**src/rtl/alarm_match_ringer.sv**
```systemverilog
// Alarm comparator and ringer: compares MM:SS time digits against alarm digits, rings on match
// entry and handles dismiss, timeout and (with `define ALARM_SNOOZE_EN) snooze with a per-event limit.
module alarm_match_ringer #(
    parameter int unsigned RING_SEC   = 60,
    parameter int unsigned SNOOZE_SEC = 120,
    parameter int unsigned TONE_DIV   = 50000,
    parameter int unsigned MAX_SNOOZE = 3
) (
    input  logic       clk,
    input  logic       rst_n,
    input  logic       secTick,
    input  logic [3:0] binCOS,
    input  logic [3:0] binCTS,
    input  logic [3:0] binCOM,
    input  logic [3:0] binCTM,
    input  logic [3:0] binAOS,
    input  logic [3:0] binATS,
    input  logic [3:0] binAOM,
    input  logic [3:0] binATM,
    input  logic       alarmEnable,
    input  logic       clearAlarm,
    input  logic       snoozeBtn,
    output logic       alarmActive,
    output logic       snoozeActive,
    output logic       buzzer,
    output logic       ledBlink,
    output logic       alarmInvalid
);

    localparam int unsigned RING_W = (RING_SEC > 1) ? $clog2(RING_SEC) : 1;
    localparam int unsigned TONE_W = (TONE_DIV > 1) ? $clog2(TONE_DIV) : 1;

    typedef enum logic [1:0] {
        S_IDLE    = 2'd0,
        S_ARMED   = 2'd1,
        S_RINGING = 2'd2
`ifdef ALARM_SNOOZE_EN
        , S_SNOOZE = 2'd3
`endif
    } state_e;

    state_e state_q, state_d;

    logic invalid, match, match_q, match_rise;
    logic invalid_q;
    logic snz_meta_q, snz_sync_q, snz_prev_q, snooze_rise;
    logic in_ring, in_snooze, ring_last, ring_stays;
    logic [RING_W-1:0] ring_cnt_q, ring_cnt_d;
    logic [TONE_W-1:0] tone_cnt_q, tone_cnt_d;
    logic buzzer_q, buzzer_d;
    logic led_q, led_d;

`ifdef ALARM_SNOOZE_EN
    localparam int unsigned SNZ_W = (SNOOZE_SEC > 1) ? $clog2(SNOOZE_SEC) : 1;
    localparam int unsigned EVT_W = (MAX_SNOOZE > 0) ? $clog2(MAX_SNOOZE + 1) : 1;

    logic [SNZ_W-1:0] snz_cnt_q, snz_cnt_d;
    logic [EVT_W-1:0] snooze_cnt_q, snooze_cnt_d;
    logic snz_last, snooze_spent;

    assign in_snooze    = (state_q == S_SNOOZE);
    assign snz_last     = (snz_cnt_q == SNZ_W'(SNOOZE_SEC - 1));
    assign snooze_spent = (snooze_cnt_q == EVT_W'(MAX_SNOOZE));
`else
    logic unused_snooze_cfg;

    assign in_snooze         = 1'b0;
    assign unused_snooze_cfg = ^{SNOOZE_SEC, MAX_SNOOZE};
`endif

    // Out-of-range alarm digits can never be reached by the clock, so they suppress matching.
    assign invalid    = (binAOS > 4'd9) | (binATS > 4'd5) | (binAOM > 4'd9) | (binATM > 4'd5);
    assign match      = (binCOS == binAOS) && (binCTS == binATS) &&
                        (binCOM == binAOM) && (binCTM == binATM) && !invalid;
    assign match_rise = match & ~match_q;

    assign snooze_rise = snz_sync_q & ~snz_prev_q;
    assign in_ring     = (state_q == S_RINGING);
    assign ring_last   = (ring_cnt_q == RING_W'(RING_SEC - 1));
    assign ring_stays  = in_ring && (state_d == S_RINGING);

    // NOTE: every signal driven here gets a default first, so no path can infer a latch.
    always_comb begin
        state_d = state_q;
        unique case (state_q)
            S_IDLE:    if (alarmEnable) state_d = S_ARMED;
            S_ARMED:   if (match_rise)  state_d = S_RINGING;
            S_RINGING: begin
                if (clearAlarm) begin
                    state_d = S_ARMED;
                end else if (snooze_rise) begin
`ifdef ALARM_SNOOZE_EN
                    state_d = snooze_spent ? S_ARMED : S_SNOOZE;
`else
                    state_d = S_ARMED;
`endif
                end else if (secTick && ring_last) begin
                    state_d = S_ARMED;
                end
            end
`ifdef ALARM_SNOOZE_EN
            S_SNOOZE: begin
                if (clearAlarm)                 state_d = S_ARMED;
                else if (secTick && snz_last)   state_d = S_RINGING;
            end
`endif
            default:   state_d = S_IDLE;
        endcase
        if (!alarmEnable) state_d = S_IDLE;
    end

    always_comb begin
        ring_cnt_d = ring_cnt_q;
        tone_cnt_d = '0;
        buzzer_d   = 1'b0;
        led_d      = led_q;

        if (state_d == S_RINGING && !in_ring) begin
            ring_cnt_d = '0;
        end else if (in_ring && secTick && !ring_last) begin
            ring_cnt_d = ring_cnt_q + RING_W'(1);
        end

        // The tone only advances while ringing continues, so it is already 0 the cycle after exit.
        if (ring_stays) begin
            if (tone_cnt_q == TONE_W'(TONE_DIV - 1)) begin
                buzzer_d = ~buzzer_q;
            end else begin
                tone_cnt_d = tone_cnt_q + TONE_W'(1);
                buzzer_d   = buzzer_q;
            end
        end

        if (state_d == S_IDLE || state_d == S_ARMED) begin
            led_d = 1'b0;
        end else if (secTick && (in_ring || in_snooze)) begin
            led_d = ~led_q;
        end
    end

`ifdef ALARM_SNOOZE_EN
    always_comb begin
        snz_cnt_d    = snz_cnt_q;
        snooze_cnt_d = snooze_cnt_q;

        if (state_d == S_SNOOZE && !in_snooze) begin
            snz_cnt_d = '0;
        end else if (in_snooze && secTick && !snz_last) begin
            snz_cnt_d = snz_cnt_q + SNZ_W'(1);
        end

        if (state_d == S_ARMED && state_q != S_ARMED) begin
            snooze_cnt_d = '0;
        end else if (in_ring && state_d == S_SNOOZE && !snooze_spent) begin
            snooze_cnt_d = snooze_cnt_q + EVT_W'(1);
        end
    end
`endif

    // NOTE: sequential state uses non-blocking assignments so all registers update together.
    always_ff @(posedge clk or negedge rst_n) begin
        if (!rst_n) begin
            state_q      <= S_IDLE;
            match_q      <= 1'b1;
            invalid_q    <= 1'b0;
            snz_meta_q   <= 1'b0;
            snz_sync_q   <= 1'b0;
            snz_prev_q   <= 1'b0;
            ring_cnt_q   <= '0;
            tone_cnt_q   <= '0;
            buzzer_q     <= 1'b0;
            led_q        <= 1'b0;
`ifdef ALARM_SNOOZE_EN
            snz_cnt_q    <= '0;
            snooze_cnt_q <= '0;
`endif
        end else begin
            state_q      <= state_d;
            match_q      <= match;
            invalid_q    <= invalid;
            snz_meta_q   <= snoozeBtn;
            snz_sync_q   <= snz_meta_q;
            snz_prev_q   <= snz_sync_q;
            ring_cnt_q   <= ring_cnt_d;
            tone_cnt_q   <= tone_cnt_d;
            buzzer_q     <= buzzer_d;
            led_q        <= led_d;
`ifdef ALARM_SNOOZE_EN
            snz_cnt_q    <= snz_cnt_d;
            snooze_cnt_q <= snooze_cnt_d;
`endif
        end
    end

    assign alarmActive  = in_ring;
    assign snoozeActive = in_snooze;
    assign buzzer       = buzzer_q;
    assign ledBlink     = led_q;
    assign alarmInvalid = invalid_q;

endmodule

```
**config.mk**
```make
export PLATFORM = asap7
export DESIGN_NAME = alarm_match_ringer
export DESIGN_NICKNAME = d
export VERILOG_FILES = /design/src/rtl/alarm_match_ringer.sv
export SDC_FILE = /design/constraint.sdc
export NUM_CORES = 1
export LEC_CHECK = 0
export ABC_AREA = 1
export BUFFER_PORTS_ARGS = -buffer_cell BUFx2_ASAP7_75t_R
export CORE_UTILIZATION = 56
export CORNER = TC
export DETAILED_ROUTE_END_ITERATION = 6
export GPL_TIMING_DRIVEN = 0
export PLACE_DENSITY = 0.86
export SETUP_SLACK_MARGIN = 2.0
export SLEW_MARGIN = 10
export SYNTH_ARGS = -nofsm -noshare
export SYNTH_HDL_FRONTEND = slang
export SYNTH_SLANG_ARGS = --single-unit
```
**constraint.sdc**
```tcl
# times in ps, capacitances in fF
create_clock -name clk -period 310 [get_ports clk]
set_input_delay 31 -clock clk [delete_from_list [all_inputs] [get_ports clk]]
set_output_delay 31 -clock clk [all_outputs]
set_load 5 [all_outputs]
```
==> results of run 1 <==
## timing repair
action / in CTS / in global routing
resized for setup: 0 / 0
hold endpoints to repair: 6 / 0
hold buffers: 3 / 0
setup buffers: 0 / 0
## synthesized netlist by cell type
cell	instances
INVx1	23
NAND3x2	2
XNOR2x2	2
BUFx2	1
OR2x2	1
NOR2x2	3
AND3x1	12
AO21x1	2
TIELOx1	1
AND4x1	3
OA21x2	1
TIEHIx1	1
NOR3x1	1
XOR2x2	15
AND2x4	1
NAND2x2	3
NOR3x2	4
AND4x2	1
BUFx3	1
DFFASRHQNx1	31
AOI211x1	1
OR3x1	5
AND3x2	1
NAND2x1	21
OAI21x1	8
OR3x2	1
OR4x1	1
AOI21x1	12
NAND3x1	3
AND3x4	1
XNOR2x1	8
AND2x2	2
INVx2	3
BUFx6f	2
NOR2x1	13
## placed cells by master (no fill, tap or decap)
| cell | count |
|---|---|
| NOR3x2 | 4 |
| NAND3x2 | 2 |
| DFFASRHQNx1 | 31 |
| XNOR2x2 | 2 |
| TIEHIx1 | 31 |
| BUFx3 | 1 |
| OA21x2 | 1 |
| NAND2x2 | 3 |
| BUFx2 | 51 |
| INVx1 | 23 |
| AND4x2 | 1 |
| AO21x1 | 2 |
| XOR2x2 | 15 |
| NOR3x1 | 1 |
| BUFx6f | 2 |
| OR3x1 | 5 |
| NOR2x1 | 13 |
| INVx2 | 3 |
| NOR2x2 | 3 |
| OR3x2 | 1 |
| AND3x2 | 1 |
| AOI211x1 | 1 |
| AND2x2 | 2 |
| OR2x2 | 1 |
| AND4x1 | 3 |
| OR4x1 | 1 |
| AND3x1 | 12 |
| AND2x4 | 1 |
| OAI21x1 | 8 |
| XNOR2x1 | 8 |
| BUFx8 | 2 |
| AND3x4 | 1 |
| AOI21x1 | 12 |
| TIELOx1 | 1 |
| NAND2x1 | 21 |
| NAND3x1 | 3 |
## critical path, cell delays in order (launching register included)
cell and delay, ps:
DFFASRHQNx1 83, NOR2x2 25, AND4x2 46, NOR2x2 19, INVx2 16, OR3x1 23, XNOR2x2 39, AOI21x1 13
## where the power goes
part           total, mW  leakage (nW)  switching [mW]  internal [mW]
sequential        0.0754          4.90        0.000483         0.0749
clock             0.0779         0.887          0.0369         0.0409
combinational     0.0340          19.6          0.0181         0.0159
total              0.187          25.4          0.0555          0.132
## per-stage QoR
stage | instances | total power, mW | worst slack (ps) | util [%] | cell area (sq um)
6_report | 325 | 0.187 | 26.1 | 71.9 | 36.3
5_1_grt | 325 | 0.193 | 18.2 | 71.9 | 36.3
4_1_cts | 325 | 0.188 | 27.8 | 71.9 | 36.3
3_5_place_dp | 314 | 0.111 | 26.0 | 70.0 | 35.3
3_3_place_gp | 314 | 0.111 | 33.3 | 70.0 | 35.3
2_1_floorplan | 221 | 0.0974 | 43.5 | - | 30.8
## state kept, by name (all words and copies together) (netlist names)
name          flops
snz_prev_q        1
state_q           2
alarmInvalid      1
snz_sync_q        1
buzzer            1
snz_meta_q        1
match_q           1
ledBlink          1
tone_cnt_q       16
ring_cnt_q        6
## layer usage
layer	wire length, um	up-vias
M1	-	718
M2	148	971
M3	221	95
M4	54	19
M5	19	0
M6	0	0
M7	0	-
## layout make-up
class                      count  area (sq um)
inverter                      26          1.18
clock buffer                   8         0.787
tie                           32          1.40
sequential                    31          11.8
tap                           52          1.52
fill                         265          14.1
timing repair buffer          44          3.21
multi-input combinational    128          16.0
buffer                         4         0.452
## path summary, 6_finish.rpt
check                                 to  slack (ps)  cells after the start
max                        ring_cnt_q[4]          26                      7
min                           state_q[0]           4                      3
max reg2reg                ring_cnt_q[4]          26                      7
min reg2reg                   snz_prev_q          47                      1
max in group asynchronous        match_q         227                      2
min in group asynchronous  tone_cnt_q[1]          13                      2
## logic make-up (layout without fill, tap and decap cells)
| logic type | after synthesis | count (layout) |
|---|---|---|
| AOI/OAI and AO/OA | 24 | 24 |
| buffers and inverters | 30 | 82 |
| xor gates and xnor gates | 25 | 25 |
| and+or+nand+nor | 79 | 79 |
| DFF | 31 | 31 |
| other | 2 | 32 |
==> impl_metrics.env, run 1 <==
export IMPL_peakVddDrop_mv=2.00
export IMPL_synth_top_area_share_pct=39.9
export IMPL_crit_start="ring_cnt_q[0]"
export IMPL_gp_congestion=0.534
export IMPL_finalClockSkew_ps=4.04
export IMPL_grt_use_m4_pct=4.39
export IMPL_core_area_sq_um=50.4
export IMPL_rsz0062_at_grt="no"
export IMPL_status="finished, final reports clean"
export IMPL_power_density_nw_per_um2=5160
export IMPL_busiest_layer="M2"
export IMPL_synth_simple_area_share_pct=30.8
export IMPL_globalRouteTotalUtil_pct=7.05
export IMPL_synth_comb_area_leader="simple AND/OR/NAND/NOR gates"
export IMPL_dr_pass1_iters=3
export IMPL_timing_slew_headroom_pct=57.7
export IMPL_end_kind="flop"
export IMPL_drv_cap=0
export IMPL_die_area_sq_um=85.6
export IMPL_fin_crit_sh_pct=91.6
export IMPL_hold_path_startpoint="alarmEnable"
export IMPL_routedWlPerCell_um=1.37
export IMPL_setup_viol=0
export IMPL_wl_um=444
export IMPL_finalCriticalPeriod_ps=284
export IMPL_syn_avg_cell_area_sq_um=0.154
export IMPL_rows=26
export IMPL_power_leakage_nw=25.4
export IMPL_crit_type="flop to flop"
export IMPL_drcViolationCount=0
export IMPL_ys_ff_latch=31
export IMPL_routed_via_density=5.55
export IMPL_slew_viol_final=0
export IMPL_yosysTopAreaCell="DFFASRHQNx1"
export IMPL_num_vias=1803
export IMPL_synth_fa_ha_area_share_pct=0
export IMPL_required_ps=341
export IMPL_ant_nets=0
export IMPL_dpl_hpwl_um=374
export IMPL_syn_to_final_growth_pct=23.2
export IMPL_grt_pass1_wl_um=768
export IMPL_die_x_um=9.25
export IMPL_ys_warn_count=1
export IMPL_cp_max_fo=4
export IMPL_layout_drive_gt1_share_pct=35.5
export IMPL_clk_latency_ps=50
export IMPL_cts_root_buf="BUFx2"
export IMPL_timing_hold_ws_ps=3.88
export IMPL_htree_num_levels=2
export IMPL_fin_setup_tns_ps=0
export IMPL_synth_yosys_seq_area_share_pct=39.9
export IMPL_port_buffers=41
export IMPL_synthXorXnorAreaFrac_pct=14.0
export IMPL_cts_sinks=31
export IMPL_grt_pass1_vias=1814
export IMPL_synth_area_sq_um=29.5
export IMPL_synth_cell_types=35
export IMPL_gr_total_overflow=0
export IMPL_path_clk_slew_ps=27
export IMPL_max_slew_worst_pin_slew_ps=135
export IMPL_synth_compound_area_share_pct=9.46
export IMPL_grtUsagem3_pct=13.5
export IMPL_crit_path_start_kind="flop"
export IMPL_cts_buffers=5
export IMPL_syn_instance_count=191
export IMPL_rr_startpoint="ring_cnt_q[0]"
export IMPL_drt_iter0_markers=23
export IMPL_grt_max_degree=32
export IMPL_cts_max_path_buffers=2
export IMPL_diodes=0
export IMPL_die_y_um=9.25
export IMPL_min_path_type="primary input to flop"
export IMPL_pin_count=43
export IMPL_worstPathArrival_ps=315
export IMPL_start_util_pct=58.4
export IMPL_nNetsFinal=310
export IMPL_hold_violations=0
export IMPL_cts_tree="built"
export IMPL_max_freq_mhz=3520
export IMPL_grt_use_m2_pct=13.6
export IMPL_synth_area_leaders="DFFASRHQNx1 40%, XOR2x2 8.2%, NAND2x1 6.2%"
Power figures use the tool's default switching activity.
==> inputs of run 2 (changes only) <==
- CORE_UTILIZATION: 56 -> 45
- PLACE_DENSITY: 0.86 -> 0.73
==> run 2 against run 1 <==
Net effect:
- the run now ends with hold timing unresolved
- die area rose by 19%
- largest cell class unchanged
- critical endpoint is now tone_cnt_q[2]
- clock power rose by 3.1%
- sequential power barely moved
- critical path depth fell by 1
==> impl_metrics.env, run 2 (synthesized netlist as in run 1, its figures left out) <==
export IMPL_status="complete, but fails checks"
export IMPL_violations="hold timing"
export IMPL_final_setup_worst_slack_ps=34.8
export IMPL_seqPwrFrac_pct=39.8
export IMPL_layout_commonest_cell="BUFx2"
export IMPL_port_buffers=41
export IMPL_rr_startpoint="ring_cnt_q[0]"
export IMPL_wl_m2_um=153
export IMPL_worstPathArrival_ps=309
export IMPL_hold_violations=1
export IMPL_wl_um=427
export IMPL_cp_num_buf_inv=1
export IMPL_power_frac_comb_pct=17.8
export IMPL_nNetsFinal=309
export IMPL_postPlaceCellArea_sq_um=35.4
export IMPL_clk_latency_ps=50
export IMPL_required_ps=344
export IMPL_largest_reg_flops=16
export IMPL_die_x_um=10.1
export IMPL_regArea_sq_um=11.8
export IMPL_globalRouteTotalUtil_pct=5.65
export IMPL_timing_hold_ws_ps=-0.199
export IMPL_cp_slowest_cell="DFFASRHQNx1"
export IMPL_power_density_nw_per_um2=5210
export IMPL_reg_top3="tone_cnt_q x16, ring_cnt_q x6, state_q x2"
export IMPL_pin_count=43
export IMPL_gp_congestion=0.531
export IMPL_nFillCells=346
export IMPL_swShare_pct=30.5
export IMPL_drt_iter0_markers=24
export IMPL_cp_cell_sequence="NOR2x2 -> AND4x2 -> AOI21x1 -> AND4x1 -> BUFx3 -> AND3x1"
export IMPL_cts_root_buf="BUFx2"
export IMPL_rsz0062_at_grt="no"
export IMPL_pwr_share_clk_pct=42.4
export IMPL_diodes=0
export IMPL_die_area_sq_um=102
export IMPL_die_y_um=10.1
export IMPL_m3WireLength_um=211
export IMPL_num_vias=1778
export IMPL_drv_cap=0
export IMPL_regMostFlops="tone_cnt_q"
export IMPL_multiInputGateArea_sq_um=16.0
export IMPL_routed_via_density=5.39
export IMPL_power_uw=189
export IMPL_crit_type="flop to flop"
export IMPL_gr_total_overflow=0
export IMPL_finalCriticalPeriod_ps=275
export IMPL_routedWlPerCell_um=1.29
export IMPL_drcViolationCount=0
export IMPL_core_area_sq_um=63.0
export IMPL_cts_resized_gates=0
export IMPL_slew_viol_final=0
export IMPL_p_int_uw=132
export IMPL_rows=29
export IMPL_switching_power_uw=57.8
export IMPL_setup_viol=0
export IMPL_timing_slew_headroom_pct=55.6
export IMPL_start_util_pct=46.7
export IMPL_worstSetupEndpoint="tone_cnt_q[2]"
export IMPL_dpl_hpwl_um=351
export IMPL_pre_cts_ws_ps=32.3
export IMPL_grt_pass1_wl_um=732
export IMPL_crit_start="ring_cnt_q[0]"
export IMPL_ant_nets=0
export IMPL_crit_family="simple AND/OR/NAND/NOR gates"
export IMPL_slowest_delay_ps=79
export IMPL_cts_max_path_buffers=2
export IMPL_dr_pass1_iters=2
export IMPL_grt_pass1_vias=1863
export IMPL_path_clk_slew_ps=27
export IMPL_crit_path_start_kind="flop"
export IMPL_r2r_end="tone_cnt_q[2]"
export IMPL_fin_crit_sh_pct=88.8
export IMPL_fin_setup_tns_ps=0
export IMPL_final_cell_mix="50 x BUFx2, 31 x DFFASRHQNx1, 31 x TIEHIx1, 23 x INVx1, 21 x NAND2x1"
export IMPL_power_leakage_nw=25.3
export IMPL_peakVddDrop_mv=1.61
export IMPL_cts_hold_buf=2
export IMPL_cts_setup_buffers=0
export IMPL_final_area_sq_um=36.4
export IMPL_cts_tree="built"
export IMPL_cp_num_cells=6
export IMPL_cts_sinks=31
export IMPL_htree_num_levels=2
export IMPL_cts_buffers=5
export IMPL_finalClockSkew_ps=5.06
export IMPL_m4_length_um=41
export IMPL_min_path_type="primary input to asynchronous set/reset pin"
export IMPL_layout_drive_gt1_share_pct=35.3
export IMPL_grt_max_degree=32
export IMPL_r2r_cells=6
export IMPL_end_kind="flop"
export IMPL_max_freq_mhz=3630
export IMPL_max_slew_worst_pin_slew_ps=142
export IMPL_r2r_slack_ps=35
export IMPL_syn_to_final_growth_pct=23.5
export IMPL_cp_max_fo=10
-- run 2: cell types whose count changed in the layout (fill, tap and decap cells not counted), sizes merged --
cell	change
BUF	-1
-- run 2: layout make-up --
class                      instances  share of cell area [%]
buffer                             4                    1.24
clock buffer                       8                    2.16
inverter                          26                    3.25
multi-input combinational        128                    43.9
sequential                        31                    32.3
tap                               58                    4.65
tie                               32                    3.85
timing repair buffer              43                    8.62
-- run 2: how the worst min path moves through the flow --
stage	start	endpoint	slack (ps)	cells after the start
3_5_place_dp	snoozeBtn	snz_meta_q	36	1
5_1_grt	rst_n	ring_cnt_q[1]	0.8	1
2_1_floorplan	rst_n	match_q	4	0
3_3_place_gp	snoozeBtn	snz_meta_q	36	1
6_report	rst_n	ring_cnt_q[1]	-0.2	1
4_1_cts	rst_n	ring_cnt_q[3]	0.6	1
-- run 2: power groups by stage --
stage          registers (mW)  clock network, mW  logic [mW]
2_1_floorplan          0.0778                  0      0.0196
5_1_grt                0.0753             0.0851      0.0357
4_1_cts                0.0753             0.0818      0.0340
3_3_place_gp           0.0779                  0      0.0333
3_5_place_dp           0.0779                  0      0.0336
6_report               0.0753             0.0803      0.0337
-- run 2: layer usage --
layer	share of wire [%]	GRT usage [%]	up-vias
M5	4.9	2.41	0
M3	49	11.5	71
M7	0	0	-
M4	9.6	3.04	22
M6	0	0	0
M1	-	-	717
M2	36	10.8	968
-- run 2: metrics by stage --
stage	util (%)	instances	hold slack, ps
finish	57.7	330	-0.199
global route	57.7	330	0.769
CTS	57.7	330	0.641
detailed placement	56.3	320	36.5
global placement	56.3	320	36.4
floorplan	-	221	4.33
==> inputs of run 3 (changes only) <==
- ABC_AREA: 1 -> 0
- PLACE_DENSITY: 0.73 -> 0.68
==> run 3 against run 2 <==
Net effect:
- the flow now finishes without violations
- clock power increased by 2.6%
- sequential share of layout area grew 4.0 points
- die area is 11% lower
- critical path type unchanged
- critical endpoint is now tone_cnt_q[13]
==> impl_metrics.env, run 3 <==
export IMPL_status="finished, final reports clean"
export IMPL_power_density_nw_per_um2=6010
export IMPL_fin_setup_tns_ps=0
export IMPL_cp_slowest_cell="DFFASRHQNx1"
export IMPL_grt_max_degree=32
export IMPL_async_flop_share_pct=100
export IMPL_drv_cap=0
export IMPL_layout_drive_gt1_share_pct=37.9
export IMPL_rows=27
export IMPL_drcViolationCount=0
export IMPL_peakVddDrop_mv=2.15
export IMPL_max_slew_worst_pin_slew_ps=136
export IMPL_drt_iter0_markers=32
export IMPL_final_setup_worst_slack_ps=20.3
export IMPL_crit_family="simple AND/OR/NAND/NOR gates"
export IMPL_crit_type="flop to flop"
export IMPL_num_vias=1705
export IMPL_regMostFlops="tone_cnt_q"
export IMPL_finalCriticalPeriod_ps=290
export IMPL_yosysTopAreaCell="DFFASRHQNx1"
export IMPL_synth_area_sq_um=25.4
export IMPL_slowest_delay_ps=80
export IMPL_core_area_sq_um=54.3
export IMPL_dpl_hpwl_um=329
export IMPL_synth_top_area_share_pct=46.2
export IMPL_crit_path_start_kind="flop"
export IMPL_routed_via_density=5.65
export IMPL_gp_congestion=0.545
export IMPL_cts_tree="built"
export IMPL_htree_num_levels=2
export IMPL_fin_crit_sh_pct=93.4
export IMPL_timing_slew_headroom_pct=57.6
export IMPL_end_kind="flop"
export IMPL_synth_area_leaders="DFFASRHQNx1 46%, XNOR2x2 13%, AND3x1 5.8%"
export IMPL_cp_max_fo=8
export IMPL_syn_avg_cell_area_sq_um=0.154
export IMPL_grt_pass1_wl_um=703
export IMPL_ys_flop_type="DFFASRHQNx1"
export IMPL_die_area_sq_um=90.6
export IMPL_globalRouteTotalUtil_pct=6.15
export IMPL_nNetsFinal=285
export IMPL_cp_num_buf_inv=1
export IMPL_gr_total_overflow=0
export IMPL_cts_root_buf="BUFx2"
export IMPL_ys_top_cells_by_count="31 x DFFASRHQNx1, 20 x XNOR2x2, 17 x AND3x1, 14 x INVx1"
export IMPL_reg_top3="tone_cnt_q x16, ring_cnt_q x6, state_q x2"
export IMPL_power_uw=195
export IMPL_cts_sinks=31
export IMPL_die_y_um=9.52
export IMPL_hold_violations=0
export IMPL_ys_warn_count=1
export IMPL_routedWlPerCell_um=1.36
export IMPL_synth_cell_types=27
export IMPL_worstPathArrival_ps=323
export IMPL_dr_pass1_iters=3
export IMPL_cp_cell_sequence="OR4x1 -> BUFx6f -> OR3x2 -> OR3x1 -> NAND2x1 -> OA211x2"
export IMPL_wl_um=411
export IMPL_cts_setup_buffers=0
export IMPL_rsz0062_at_grt="no"
export IMPL_port_buffers=41
export IMPL_synth_most_common_cell="DFFASRHQNx1"
export IMPL_finalClockSkew_ps=4.46
export IMPL_slew_viol_final=0
export IMPL_largest_reg_flops=16
export IMPL_synth_yosys_seq_area_share_pct=46.2
export IMPL_grt_pass1_vias=1618
export IMPL_path_clk_slew_ps=30
export IMPL_layout_commonest_cell="BUFx2"
export IMPL_required_ps=343
export IMPL_syn_instance_count=165
export IMPL_syn_to_final_growth_pct=27.5
export IMPL_pre_cts_ws_ps=26.7
export IMPL_clk_latency_ps=50
export IMPL_cts_buffers=5
export IMPL_power_leakage_nw=21.6
export IMPL_final_cell_mix="51 x BUFx2, 31 x DFFASRHQNx1, 31 x TIEHIx1, 20 x XNOR2x2, 17 x AND3x1"
export IMPL_setup_viol=0
export IMPL_cts_max_path_buffers=2
export IMPL_min_path_type="primary input to flop"
export IMPL_pin_count=43
export IMPL_die_x_um=9.52
export IMPL_max_freq_mhz=3450
export IMPL_start_util_pct=46.8
export IMPL_ys_ff_latch=31
export IMPL_ant_nets=0
export IMPL_diodes=0
run 3: logic make-up (layout without fill, tap and decap cells):
logic type | count (synthesis) | count (layout) | synth area share (%)
other | 2 | 32 | 0.344
AND/OR/NAND/NOR | 80 | 80 | 29.1
flip-flops | 31 | 31 | 46.2
buffers and inverters | 16 | 69 | 3.27
AO/OA/AOI/OAI | 12 | 12 | 5.85
XOR/XNOR | 24 | 24 | 15.2
run 3: worst register-to-register path: stages (launching register included):
cell and delay (ps):
DFFASRHQNx1 80, OR4x1 47, BUFx6f 23, OR3x2 45, OR3x1 38, NAND2x1 12
OA211x2 28
run 3: layout make-up:
cell class	count	area, sq um
buffer	2	0.219
clock buffer	7	0.744
clock inverter	1	0.0729
fill	311	21.9
inverter	14	0.612
multi-input combinational	116	12.8
sequential	31	11.8
tap	54	1.57
tie	32	1.40
timing repair buffer	45	3.28
run 3: layer usage:
layer / share of wire (%) / GRT usage [%] / wire length [um] / vias to the layer above
M7: 0 / 0 / 0 / -
M6: 0 / 0 / 0 / 0
M5: 3.4 / 2.11 / 14 / 0
M4: 14 / 4.69 / 58 / 13
M3: 44 / 11.0 / 181 / 93
M2: 38 / 12.8 / 157 / 916
M1: - / - / - / 683
run 3: worst paths after layout:
| path | start | end | slack, ps | cells past startpoint |
|---|---|---|---|---|
| max in group asynchronous | rst_n | match_q | 231 | 2 |
| worst max register to register | tone_cnt_q[0] | tone_cnt_q[13] | 20 | 6 |
| worst max-delay path | tone_cnt_q[0] | tone_cnt_q[13] | 20 | 6 |
| worst min-delay path | snoozeBtn | snz_meta_q | 10 | 3 |
| worst min register to register | snz_meta_q | snz_sync_q | 46 | 1 |
| min in group asynchronous | rst_n | alarmInvalid | 14 | 2 |
run 3: through the flow:
step           cells  hold WS (ps)  cell area [sq um]  utilization, %
2_1_floorplan    195          4.33               26.7               -
3_3_place_gp     290          36.5               31.3            57.6
3_5_place_dp     290          36.6               31.3            57.6
4_1_cts          302          8.36               32.4            59.7
5_1_grt          302          5.17               32.4            59.7
6_report         302          10.3               32.4            59.7
run 3: where the power goes:
| part | internal (mW) | total [mW] | switching, mW |
|---|---|---|---|
| sequential | 0.0764 | 0.0786 | 0.00221 |
| clock | 0.0419 | 0.0824 | 0.0405 |
| combinational | 0.0189 | 0.0336 | 0.0147 |
run 3: timing repair:
item                      4_1_cts  5_1_grt
gates resized for setup         0        0
hold endpoints to repair        3        0
hold buffers                    4        0
